## config.mk

```make
export PLATFORM = ihp-sg13g2
export DESIGN_NAME = mem_arbiter_flat
export DESIGN_NICKNAME = d
export VERILOG_FILES = /design/src/rtl/mem_arbiter_pkg.sv /design/src/rtl/mem_arbiter_if.sv /design/src/rtl/mem_arbiter.sv /design/src/flat_wrapper.sv
export SDC_FILE = /design/constraint.sdc
export NUM_CORES = 1
export LEC_CHECK = 0
export BUFFER_PORTS_ARGS = -buffer_cell sg13g2_buf_4
export CAP_MARGIN = 20
export CORE_MARGIN = 20
export CORE_UTILIZATION = 35
export DETAILED_ROUTE_END_ITERATION = 16
export GPL_ROUTABILITY_DRIVEN = 0
export PLACE_DENSITY = 0.66
export SLEW_MARGIN = 0
export SYNTH_ARGS = -nofsm -noshare
export SYNTH_HDL_FRONTEND = slang
export SYNTH_SLANG_ARGS = --single-unit
```

## constraint.sdc

```tcl
create_clock -name CLK -period 1.5 [get_ports CLK]
set_clock_uncertainty 0.1 [all_clocks]
set_input_delay 0.225 -clock CLK [delete_from_list [all_inputs] [get_ports CLK]]
set_output_delay 0.225 -clock CLK [all_outputs]
set_load 0.1 [all_outputs]
```

## src/rtl/mem_arbiter_pkg.sv

```systemverilog
// Shared SoC constants: arbiter and monitor FSM encodings, common data width.
package mem_arbiter_pkg;

    localparam int unsigned DATA_WIDTH = 8;

    typedef enum logic [1:0] {
        StIdle,
        StAccess,
        StDone
    } arb_state_t;

    typedef enum logic [1:0] {
        MonOff,
        MonArmed,
        MonTriggered
    } mon_state_t;

endpackage

```

## src/rtl/mem_arbiter_if.sv

```systemverilog
// One client port of the memory arbiter: request/response handshake with byte data.
interface mem_arbiter_if
    import mem_arbiter_pkg::*;
#(
    parameter int unsigned ADDR_WIDTH = 18
);

    logic                  req;
    logic                  we;
    logic [ADDR_WIDTH-1:0] addr;
    logic [DATA_WIDTH-1:0] wdata;
    logic [DATA_WIDTH-1:0] rdata;
    logic                  ready;

    modport master (output req, we, addr, wdata, input rdata, ready);
    modport slave  (input req, we, addr, wdata, output rdata, ready);

endinterface

```

## src/rtl/mem_arbiter.sv

```systemverilog
// Two-port round-robin arbiter onto a single-ported RAM with 1-cycle read latency.
// Each access runs IDLE -> ACCESS -> DONE; ready pulses in DONE, read data lands one cycle later.
module mem_arbiter
    import mem_arbiter_pkg::*;
#(
    parameter int unsigned ADDR_WIDTH = 18
) (
    input  logic                  CLK,
    input  logic                  reset,
    mem_arbiter_if.slave          p0,
    mem_arbiter_if.slave          p1,
    output logic [ADDR_WIDTH-1:0] ram_addr,
    output logic                  ram_we,
    output logic [DATA_WIDTH-1:0] ram_wdata,
    input  logic [DATA_WIDTH-1:0] ram_rdata,
    output logic                  grant
);

    arb_state_t            state_q, state_d;
    logic                  last_q, last_d;
    logic                  grant_q, grant_d;
    logic                  we_q, we_d;
    logic                  is_wr_q, is_wr_d;
    logic [ADDR_WIDTH-1:0] addr_q, addr_d;
    logic [DATA_WIDTH-1:0] wdata_q, wdata_d;
    logic [1:0]            ready_q, ready_d;
    logic [DATA_WIDTH-1:0] rdata0_q, rdata0_d;
    logic [DATA_WIDTH-1:0] rdata1_q, rdata1_d;
    logic                  winner;

    always_comb begin
        state_d  = state_q;
        last_d   = last_q;
        grant_d  = grant_q;
        we_d     = we_q;
        is_wr_d  = is_wr_q;
        addr_d   = addr_q;
        wdata_d  = wdata_q;
        ready_d  = 2'b00;
        rdata0_d = rdata0_q;
        rdata1_d = rdata1_q;
        // Contention goes to the port not served last; a lone requester always wins.
        winner   = (p0.req && p1.req) ? ~last_q : p1.req;

        unique case (state_q)
            StIdle: begin
                we_d = 1'b0;
                if (p0.req || p1.req) begin
                    state_d = StAccess;
                    grant_d = winner;
                    last_d  = winner;
                    we_d    = winner ? p1.we    : p0.we;
                    is_wr_d = winner ? p1.we    : p0.we;
                    addr_d  = winner ? p1.addr  : p0.addr;
                    wdata_d = winner ? p1.wdata : p0.wdata;
                end
            end
            StAccess: begin
                state_d = StDone;
                we_d    = 1'b0;
                ready_d = grant_q ? 2'b10 : 2'b01;
            end
            StDone: begin
                state_d = StIdle;
                if (!is_wr_q) begin
                    if (grant_q) begin
                        rdata1_d = ram_rdata;
                    end else begin
                        rdata0_d = ram_rdata;
                    end
                end
            end
            default: state_d = StIdle;
        endcase
    end

    always_ff @(posedge CLK) begin
        if (!reset) begin
            state_q  <= StIdle;
            last_q   <= 1'b1;
            grant_q  <= 1'b0;
            we_q     <= 1'b0;
            is_wr_q  <= 1'b0;
            addr_q   <= '0;
            wdata_q  <= '0;
            ready_q  <= 2'b00;
            rdata0_q <= '0;
            rdata1_q <= '0;
        end else begin
            state_q  <= state_d;
            last_q   <= last_d;
            grant_q  <= grant_d;
            we_q     <= we_d;
            is_wr_q  <= is_wr_d;
            addr_q   <= addr_d;
            wdata_q  <= wdata_d;
            ready_q  <= ready_d;
            rdata0_q <= rdata0_d;
            rdata1_q <= rdata1_d;
        end
    end

    // Side-effecting strobes are masked by reset so an abandoned access neither writes nor completes.
    assign ram_we    = we_q & reset;
    assign p0.ready  = ready_q[0] & reset;
    assign p1.ready  = ready_q[1] & reset;
    assign ram_addr  = addr_q;
    assign ram_wdata = wdata_q;
    assign grant     = grant_q;
    assign p0.rdata  = rdata0_q;
    assign p1.rdata  = rdata1_q;

endmodule
```

## src/flat_wrapper.sv

```systemverilog
// flat-port wrapper written by rule: the top's interface ports become plain ports
module mem_arbiter_flat import mem_arbiter_pkg::*;
#(
    parameter int unsigned ADDR_WIDTH = 18
)
  (CLK, reset, ram_addr, ram_we, ram_wdata, ram_rdata, grant, p0_req, p0_we, p0_addr, p0_wdata, p0_rdata, p0_ready, p1_req, p1_we, p1_addr, p1_wdata, p1_rdata, p1_ready);
  mem_arbiter_if #(.ADDR_WIDTH(ADDR_WIDTH)) p0_i ();
  mem_arbiter_if #(.ADDR_WIDTH(ADDR_WIDTH)) p1_i ();
  input  logic CLK;
  input  logic reset;
  output logic [ADDR_WIDTH-1:0] ram_addr;
  output logic ram_we;
  output logic [DATA_WIDTH-1:0] ram_wdata;
  input  logic [DATA_WIDTH-1:0] ram_rdata;
  output logic grant;
  input wire logic [$bits(p0_i.req)-1:0] p0_req;
  input wire logic [$bits(p0_i.we)-1:0] p0_we;
  input wire logic [$bits(p0_i.addr)-1:0] p0_addr;
  input wire logic [$bits(p0_i.wdata)-1:0] p0_wdata;
  output wire logic [$bits(p0_i.rdata)-1:0] p0_rdata;
  output wire logic [$bits(p0_i.ready)-1:0] p0_ready;
  input wire logic [$bits(p1_i.req)-1:0] p1_req;
  input wire logic [$bits(p1_i.we)-1:0] p1_we;
  input wire logic [$bits(p1_i.addr)-1:0] p1_addr;
  input wire logic [$bits(p1_i.wdata)-1:0] p1_wdata;
  output wire logic [$bits(p1_i.rdata)-1:0] p1_rdata;
  output wire logic [$bits(p1_i.ready)-1:0] p1_ready;
  assign p0_i.req = p0_req;
  assign p0_i.we = p0_we;
  assign p0_i.addr = p0_addr;
  assign p0_i.wdata = p0_wdata;
  assign p0_rdata = p0_i.rdata;
  assign p0_ready = p0_i.ready;
  assign p1_i.req = p1_req;
  assign p1_i.we = p1_we;
  assign p1_i.addr = p1_addr;
  assign p1_i.wdata = p1_wdata;
  assign p1_rdata = p1_i.rdata;
  assign p1_ready = p1_i.ready;
  mem_arbiter #(.ADDR_WIDTH(ADDR_WIDTH)) u_core (.CLK(CLK), .reset(reset), .p0(p0_i), .p1(p1_i), .ram_addr(ram_addr), .ram_we(ram_we), .ram_wdata(ram_wdata), .ram_rdata(ram_rdata), .grant(grant));
endmodule
```

==> results of run 1 <==
Yosys cell counts, drive strengths merged:
cell | n | area share, %
a21oi | 2 | 0.37
buf | 29 | 5.1
a22oi | 2 | 0.44
nor2 | 2 | 0.37
or4 | 1 | 0.29
inv | 33 | 3.9
dfrbpq | 50 | 50
and2 | 57 | 10
a221oi | 54 | 16
nand3 | 2 | 0.37
nor4 | 1 | 0.44
o21ai | 28 | 5.2
tiehi | 1 | 0.15
nand2 | 3 | 0.52
a21o | 1 | 0.26
mux2 | 16 | 5.9
and3 | 1 | 0.26
or2 | 2 | 0.40
area by class of cell:
class / count / area (um^2) / share of cell area (%)
clock inverter: 6 / 32.7 / 0.458
multi-input combinational: 172 / 2030 / 28.4
inverter: 33 / 192 / 2.70
tie: 50 / 363 / 5.09
sequential: 50 / 2450 / 34.3
clock buffer: 9 / 131 / 1.83
timing repair buffer: 155 / 1940 / 27.2
worst max-delay path, cell delays in order, from the launching register on:
cell and delay (ns):
dfrbpq_1 0.24, nor2_2 0.14, nand2_2 0.14, buf_1 0.16, a221oi_1 0.19
where the power goes:
part / switching [mW] / internal (mW) / total (mW)
sequential: 0.0410 / 1.92 / 1.96
combinational: 0.535 / 0.280 / 0.815
clock: 0.296 / 0.233 / 0.530
total: 0.871 / 2.43 / 3.30
state kept, by name, summed over array words and instances (netlist names), 2 cells and up:
name,cells
u_core.p0.rdata,8
u_core.p1.rdata,8
u_core.ram_wdata,8
u_core.ram_addr,18
u_core.ready_q,2
u_core.state_q,2
cells by family (layout without fill, tap and decap cells):
kind of cell           after synthesis  after routing  synth area share, %
AOI/OAI and AO/OA                   87             87                 22.1
and+or+nand+nor                     69             69                 13.1
buffers and inverters               62            203                 9.02
DFF                                 50             50                 49.7
muxes                               16             16                 5.89
other                                1             50                0.147
per-layer routing:
| metal | GRT usage (%) | routed length (um) |
|---|---|---|
| Metal5 | 0 | 9 |
| Metal2 | 16.7 | 6370 |
| Metal3 | 11.4 | 5960 |
| Metal4 | 0.0715 | 349 |
worst paths after layout:
check / from / endpoint / slack [ns]
max reg2reg: u_core.state_q[1]$_SDFFE_PN0P_ / u_core.ram_wdata[2]$_SDFFE_PN0P_ / 0.37
max: u_core.state_q[1]$_SDFFE_PN0P_ / u_core.ram_wdata[2]$_SDFFE_PN0P_ / 0.37
min reg2reg: u_core.ram_wdata[6]$_SDFFE_PN0P_ / u_core.ram_wdata[6]$_SDFFE_PN0P_ / 0.21
min: reset / u_core.last_q$_SDFFE_PN1P_ / 0.05
==> results.md, run 1 <==
* Routed len/inst at 26.7 um
* Max transition margin at 90.2%
* CTS Buf Count at 9
* Hold Vio Cnt, Final at 0
* VDD IR max at 5150 uV
* Clk buf depth at 2
* Tightest Pin Transition at 0.246 ns
* Worst slack at placement at around 0.24 ns
* Placed instance count at 460
* Pwr Total at 3.30 mW
* Final worst path period need at between 1 and 1.5 ns
* Fill cells at between 700 and 800
* CP startpoint kind: flip-flop
* Post-DRT Antenna Nets at 0
* Std cell rows at 30
* Yosys reg bits at 50
* Clk sink count at 50
* Leakage at 438 nW
* Post-Route WL at 12,700 um
* Via count at 2,635
* Crit-path max FO at 6
* PwrDens at 463 nW/um^2
* Die width at 159 um
* Avg Synthesized Cell Area at 17.3 um^2
* Setup TNS at 0 ns
* Cell Area, Synth at 4930 um^2
* CP required at 1.48 ns
* Worst hold slack at 0.0548 ns
* Critical Path AT at 1.11 ns
* Clock latency at the later pin of the worst-skew pair at 0.23 ns
* Post-Layout Inst Area at 7140 um^2
* Max-Cap Viols at 0
* Final Util at 53.3%
* Element type at the critical path end: flip-flop
* CTS tree: built
* Pins Over Slew Limit at 0
* Share of cells above drive strength 1 at 27.8%
* Post-synthesis cell count at 285
* NumNets Final at 537
* Initial drt markers at ~180
* Final setup violation count at 0
* Total core area at 13,400 um^2
* # DRC at 0
* Total Die Area at 25,200 um^2
* Die Y-Extent at about 160 um
* DR vias/cell at approximately 5.5
* Clk root buf: buf_4
* FMAX at approximately 890 MHz
* First-pass GRT wire length at 19,800 um
* Area after DPL at 6970 um^2
* IO buf count at 111
* Unique cell type count in the Yosys netlist at 26
* Final setup margin at approximately 0.37 ns
* HPWL after detailed placement at 10,600 um
* Area Overhead vs Synth at 44.8%
* H-tree levels at 3
* Hold depth at 2
* Initial Util at ~37%
* Yosys warns at 1
* Period utilization at 75.1%
* Commonest cells after routing, fill and taps aside: 120 x buf_4, 57 x and2_1, 54 x a221oi_1, 50 x dfrbpq_1, 50 x tiehi
* I/O pin cnt at 112
* Reg2Reg Depth at 4
* Critical setup path kind: reg2reg
* Post-CTS sizing at 0
* Vias in the first global route at 2,866
* DR pass1 iterations at 4
* Global-route usage over all layers at 6.90%
* Hold buffer count at cts at 0
* Max-fanout violation count at 0
* Post-CTS Setup Bufs at 0
* Min-delay worst type: in2reg
* RSZ-0062 raised after global routing: false
* Clock-pin slew on the worst setup and hold paths at roughly 0.050 ns
* Register area share after synthesis at around 50%
* Initial antenna violation count at 0
* Status: finished clean
* Fin cells at 475
* Largest net degree at the start of global routing at 9
* Tap cells at 0
* Ant. Diodes at 0
* Grt ovf at 0
* Most common cell after layout, fill and taps aside: buf_4
Power figures use the tool's default switching activity.
==> run 2, diff against run 1 <==
- ABC_AREA: unset -> 1
- PLACE_DENSITY: 0.66 -> 0.65
- clock period: 1.5 -> 1.1 ns (I/O delays scaled with it)
==> results.md, run 2 <==
* Total core area at 14,000 um^2 (+4.6%)
* CP top delay family: buffers and inverters
* Critical path depth at 8 (+4)
* Hold depth at 3 (+1)
* Max-Cap Viols at 0 (unchanged)
* Post-CTS sizing at 0 (unchanged)
* Synth top area share at 48.5% (-1.2 points)
* Yosys warns at 1 (unchanged)
* FMAX at 969 MHz (+9.2%)
* Max transition margin at 93.8% (+3.6 points)
* Critical Path AT at 1.06 ns (-0.05 ns)
* Total Die Area at 25,600 um^2 (+1.8%)
* RSZ-0062 raised after global routing: true
* DR pass1 iterations at 4 (unchanged)
* Sequence of cells on the critical path: inv_1 -> nand2_2 -> nor2_2 -> buf_4 -> buf_4 -> nand2_1 -> nor2b_1 -> nor2_1
* Max FFs per register at 18 (unchanged)
* Worst slack at placement at 0.00764 ns (-0.234 ns)
* Initial Util at 36.1% (-0.75 points)
* Clock latency at the later pin of the worst-skew pair at 0.23 ns (about the same)
* Post-CTS Setup Bufs at 0 (unchanged)
* Status: finished clean
* Avg Synthesized Cell Area at 15.0 um^2 (-13%)
* Tap cells at 0 (unchanged)
* Global-route usage over all layers at 6.49% (-0.41 points)
* Clock-pin slew on the worst setup and hold paths at 0.05 ns (about the same)
* Max-fanout violation count at 0 (unchanged)
* VDD IR max at 12,000 uV (+130%)
* Routed len/inst at 22.2 um (-17%)
* Initial antenna violation count at 0 (unchanged)
* Die Y-Extent at 160 um (+0.92%)
* HPWL after detailed placement at 10,000 um (-5.9%)
* Hold Vio Cnt, Final at 0 (unchanged)
* Die width at 160 um (+0.92%)
* Slowest stage delay, CP at 0.19 ns (-0.05 ns)
* Ant. Diodes at 0 (unchanged)
* List of most frequent post-synthesis cells: 76 x nand2_1, 50 x dfrbpq_1, 45 x nand3_1
* Top_reg_cell synth: dfrbpq_1
* NumNets Final at 594 (+11%)
* Min-delay worst type: in2reg
* CP required at 1.12 ns (-0.36 ns)
* First-pass GRT wire length at 18,700 um (-5.7%)
* Fin cells at 532 (+12%)
* Initial drt markers at 121 (-34%)
* Reg2Reg Depth at 8 (+4)
* Leakage at 463 nW (+5.8%)
* Clk sink count at 50 (unchanged)
* CP startpoint kind: flip-flop
* Commonest cells after routing, fill and taps aside: 123 x buf_4, 76 x nand2_1, 50 x tiehi, 49 x dfrbpq_1, 45 x nand3_1
* Top post-synthesis cells by area: dfrbpq_1 48%, nand2_1 11%, nand3_1 8.1%, nor2_1 4.9%, nor2b_1 4.7%
* Yosys reg bits at 50 (unchanged)
* Std cell rows at 31 (+3.3%)
* Clk root buf: buf_4
* Critical setup path kind: reg2reg
* Grt ovf at 0 (unchanged)
* DR vias/cell at 4.91 (-12%)
* Placed instance count at 517 (+12%)
* Cell Area, Synth at 5050 um^2 (+2.5%)
* Slowest cell on the critical path: dfrbpq_1
* CTS tree: built
* Share of cells above drive strength 1 at 31.2% (+3.4 points)
* PwrDens at 641 nW/um^2 (+38%)
* Synth area leader: dfrbpq_1
* Count leader, synth: nand2_1
* Largest net degree at the start of global routing at 9 (unchanged)
* Pwr Total at 4.62 mW (+40%)
* IO buf count at 111 (unchanged)
* Tightest Pin Transition at 0.155 ns (-0.0907 ns)
* Final setup margin at 0.0679 ns (-0.305 ns)
* Vias in the first global route at 2,860 (-0.21%)
* Fill cells at 863 (+12%)
* Unique cell type count in the Yosys netlist at 24 (-7.7%)
* Period utilization at 93.8% (+19 points)
* Area Overhead vs Synth at 42.6%
* Crit-path max FO at 8 (+2)
* Post-Route WL at 11,800 um (-6.9%)
* Element type at the critical path end: flip-flop
* Final setup violation count at 0 (unchanged)
* Register area share after synthesis at 48.5% (-1.2 points)
* I/O pin cnt at 112 (unchanged)
* Via count at 2,611 (-0.91%)
* Most frequent cell on the critical path: buf_4
* H-tree levels at 3 (unchanged)
* CTS Buf Count at 9 (unchanged)
* # DRC at 0 (unchanged)
* CP bufs+invs at 3 (+2)
* Final worst path period need at 1.03 ns (-0.0947 ns)
* Post-DRT Antenna Nets at 0 (unchanged)
* Pins Over Slew Limit at 0 (unchanged)
* Post-synthesis cell count at 337 (+18%)
* Most common cell after layout, fill and taps aside: buf_4
* Hold buffer count at cts at 0 (unchanged)
* Clk buf depth at 2 (unchanged)
## run 2: cell types whose count changed in the layout (fill, tap and decap cells not counted), sizes merged, moves of 15 or more
cell and change:
mux2 -16, a221oi -54, inv -17, nor2 +42, nor2b +26, nand2 +76, a21oi +15, nand3 +43
and2 -55
## run 2: area by class of cell
cell class	instances	area, um^2	area share (%)
Timing Repair Buffer	156	2020	28.0
Sequential cell	50	2450	34.0
Inverter	16	94.3	1.31
Clock inverter	6	32.7	0.453
Tie cell	50	363	5.04
Clock buffer	9	131	1.81
Multi-Input combinational cell	245	2110	29.3
## run 2: path summary, 6_finish.rpt
check | endpoint | slack [ns] | from
min reg2reg | u_core.p0.rdata[0]$_SDFFE_PN0P_ | 0.19 | u_core.p0.rdata[0]$_SDFFE_PN0P_
max reg2reg | u_core.ram_wdata[1]$_SDFFE_PN0P_ | 0.07 | u_core.state_q[0]$_SDFFE_PN0P_
max | u_core.ram_wdata[1]$_SDFFE_PN0P_ | 0.07 | u_core.state_q[0]$_SDFFE_PN0P_
min | u_core.grant$_SDFFE_PN0P_ | 0.05 | reset
## run 2: metal layers
metal,global-route usage [%],wire length (um),vias to the layer above
Metal5,0,0,-
Metal4,0,175,0
Metal3,10.2,5250,29
Metal2,16.5,6390,1122
Metal1,-,-,1460
## run 2: where the power goes
group | total, mW | internal, mW | switching [mW]
registers | 2.69 | 2.63 | 0.0593
logic | 1.21 | 0.426 | 0.781
clock network | 0.720 | 0.318 | 0.402
## run 2: worst reg2reg max path, stage by stage (launching register included)
cell and delay [ns]:
dfrbpq_1 0.19, inv_1 0.07, nand2_2 0.07, nor2_2 0.08
buf_4 0.13, buf_4 0.12, nand2_1 0.07, nor2b_1 0.06
nor2_1 0.03
## run 2: logic make-up after synthesis
group | after synthesis | synth area share [%]
AO/OA/AOI/OAI | 43 | 8.80
buffers and inverters | 41 | 9.52
flip-flops | 50 | 48.5
other | 1 | 0.144
AND/OR/NAND/NOR | 202 | 33.0
## run 2: stage by stage
stage	util [%]	setup TNS, ns	hold WS [ns]	instance area, um^2
after floorplan	-	0	0.168	5410
after global placement	50.1	0	0.178	7020
after detailed placement	50.1	0	0.184	7020
after CTS	51.3	0	0.0373	7190
after global routing	51.4	-0.0549	0.0343	7200
final	51.4	0	0.0527	7200
==> run 3, diff against run 2 <==
==> constraint.sdc (replaced) <==
create_clock -name CLK -period 1.1 [get_ports CLK]
set_clock_uncertainty 0.1 [all_clocks]
set_input_delay 0.22 -clock CLK [delete_from_list [all_inputs] [get_ports CLK]]
set_output_delay 0.22 -clock CLK [all_outputs]
set_load 0.1 [all_outputs]
==> results.md, run 3 (synthesized netlist as in run 2, its figures left out) <==
* Total Die Area at 25,600 um^2 (unchanged)
* Status: finished clean
* Post-DRT Antenna Nets at 0 (unchanged)
* Via count at 2,539 (-2.8%)
* Placed instance count at 514 (-0.58%)
* Most common cell after layout, fill and taps aside: buf_4
* Clk buf depth at 2 (unchanged)
* Sw power at 1.23 mW (-0.84%)
* IO buf count at 111 (unchanged)
* Critical Path AT at 1.05 ns (about the same)
* Initial Util at 36.1% (unchanged)
* DR WL Metal4 at 133 um (-24%)
* Std cell rows at 31 (unchanged)
* Final setup violation count at 0 (unchanged)
* Int Power at 3.40 mW (+0.58%)
* Max FFs per register at 18 (unchanged)
* CTS tree: built
* DR vias/cell at 4.80 (-2.2%)
* H-tree levels at 3 (unchanged)
* Hold buffer count at cts at 0 (unchanged)
* PwrDens at 639 nW/um^2 (-0.35%)
* Max transition margin at 92.9% (-0.94 points)
* Grt ovf at 0 (unchanged)
* # DRC at 0 (unchanged)
* Final setup margin at 0.0729 ns (+0.00499 ns)
* VDD IR max at 12,600 uV (+4.9%)
* Vias in the first global route at 2,758 (-3.6%)
* Element type at the critical path end: flip-flop
* Total core area at 14,000 um^2 (unchanged)
* WL Metal3 at 5110 um (-2.7%)
* HPWL after detailed placement at 9740 um (-2.8%)
* Comb pwr share at 26.4% (+0.3 points)
* Clk root buf: buf_4
* Pins Over Slew Limit at 0 (unchanged)
* Crit-path max FO at 8 (unchanged)
* Min-delay worst type: in2reg
* Die width at 160 um (unchanged)
* Area Overhead vs Synth at 43.4%
* Largest net degree at the start of global routing at 9 (unchanged)
* CP required at 1.12 ns (about the same)
* Clk sink count at 50 (unchanged)
* Sequential share of power at 58.2% (about the same)
* DR pass1 iterations at 4 (unchanged)
* Initial antenna violation count at 0 (unchanged)
* Max-fanout violation count at 0 (unchanged)
* Period utilization at 93.4% (-0.45 points)
* FMAX at 974 MHz (+0.49%)
* Leakage at 466 nW (+0.66%)
* Fin cells at 529 (-0.56%)
* Hold Vio Cnt, Final at 0 (unchanged)
* Worst slack at placement at -0.0202 ns (-0.0278 ns)
* Routed Metal2 length at 6250 um (-2.3%)
* CP startpoint kind: flip-flop
* Final Util at 51.7% (+0.29 points)
* Global-route usage over all layers at 6.23% (-0.26 points)
* Tap cells at 0 (unchanged)
* Worst R2R Start: u_core.state_q[1]$_SDFFE_PN0P_
* Post-Layout Inst Area at 7240 um^2 (+0.55%)
* Critical setup path kind: reg2reg
* Tightest Pin Transition at 0.179 ns (+0.0235 ns)
* Reg-to-reg critical path endpoint: u_core.ram_addr[4]$_SDFFE_PN0P_
* Max-Cap Viols at 0 (unchanged)
* Area after DPL at 7070 um^2 (+0.65%)
* Clock-pin slew on the worst setup and hold paths at 0.05 ns (about the same)
* Initial drt markers at 95 (-21%)
* Commonest cells after routing, fill and taps aside: 122 x buf_4, 76 x nand2_1, 50 x tiehi, 48 x dfrbpq_1, 45 x nand3_1
* Share of cells above drive strength 1 at 32.3% (+1.1 points)
* CTS Buf Count at 9 (unchanged)
* Switching Share at 26.6% (-0.28 points)
* Ant. Diodes at 0 (unchanged)
* Critical Path Source: u_core.state_q[1]$_SDFFE_PN0P_
* First-pass GRT wire length at 18,100 um (-3.1%)
* I/O pin cnt at 112 (unchanged)
* Clock latency at the later pin of the worst-skew pair at 0.23 ns (about the same)
* Die Y-Extent at 160 um (unchanged)
* Clock power share at 15.4% (-0.2 points)
* RSZ-0062 raised after global routing: false
* Routed len/inst at 21.7 um (-2.2%)
* R2R Setup Slk at 0.07 ns (about the same)
* Final worst path period need at 1.03 ns (-0.00499 ns)
* NumNets Final at 591 (-0.51%)
* CP endpoint: u_core.ram_addr[4]$_SDFFE_PN0P_
* Post-Route WL at 11,500 um (-2.8%)
* Setup TNS at 0 ns (unchanged)
* Reg2Reg Depth at 8 (unchanged)
* Fill cells at 850 (-1.5%)
run 3: worst min-delay path by stage:
stage               cells after the start                            start                               to  slack (ns)
finish                                  3                            reset        u_core.grant$_SDFFE_PN0P_         0.1
global route                            3                            reset        u_core.grant$_SDFFE_PN0P_        0.09
CTS                                     3                            reset        u_core.grant$_SDFFE_PN0P_        0.09
detailed placement                      2  u_core.p1.rdata[7]$_SDFFE_PN0P_  u_core.p1.rdata[7]$_SDFFE_PN0P_        0.18
global placement                        2  u_core.p0.rdata[3]$_SDFFE_PN0P_  u_core.p0.rdata[3]$_SDFFE_PN0P_        0.18
floorplan                               2      u_core.is_wr_q$_SDFFE_PN0P_      u_core.is_wr_q$_SDFFE_PN0P_        0.19
run 3: worst max-delay path: stages, from the launching register on:
cell	delay (ns)
dfrbpq_2	0.21
inv_4	0.04
nand2_2	0.06
nor2_2	0.11
buf_4	0.15
buf_8	0.09
nand2_1	0.05
nor2b_1	0.08
nor2_1	0.04
run 3: power groups by stage:
stage / Sequential, mW / Clock, mW / Combinational, mW
4_1_cts: 2.69 / 0.753 / 1.22
5_1_grt: 2.70 / 0.814 / 1.30
3_3_place_gp: 2.73 / 0 / 1.21
2_1_floorplan: 3.14 / 0 / 0.419
6_report: 2.69 / 0.712 / 1.22
3_5_place_dp: 2.73 / 0 / 1.22
run 3: repair_timing:
action,in CTS,in global routing
endpoints found under the hold margin,0,0
setup buffers,0,0
gates resized for setup,0,5
setup endpoints to repair,0,12
run 3: cell type report:
cell class	count	area, um^2	share of cell area (%)
inverters	16	99.8	1.38
tie cells	50	363	5.01
clock buffers	9	131	1.80
multi-input cells	245	2110	29.2
flip-flops and latches	50	2450	33.9
clock inverters	6	32.7	0.451
repair buffers	153	2050	28.3
run 3: through the flow:
stage | total power, mW | hold slack [ns]
CTS | 4.67 | 0.0909
global route | 4.82 | 0.0941
global placement | 3.94 | 0.178
finish | 4.63 | 0.0967
floorplan | 3.56 | 0.186
detailed placement | 3.95 | 0.182
run 3: routing by layer:
metal,global-route usage [%],vias up,share of wire (%)
Metal1,-,1452,-
Metal2,15.6,1063,54
Metal3,9.97,24,44
Metal4,0,0,1.2
Metal5,0,-,0
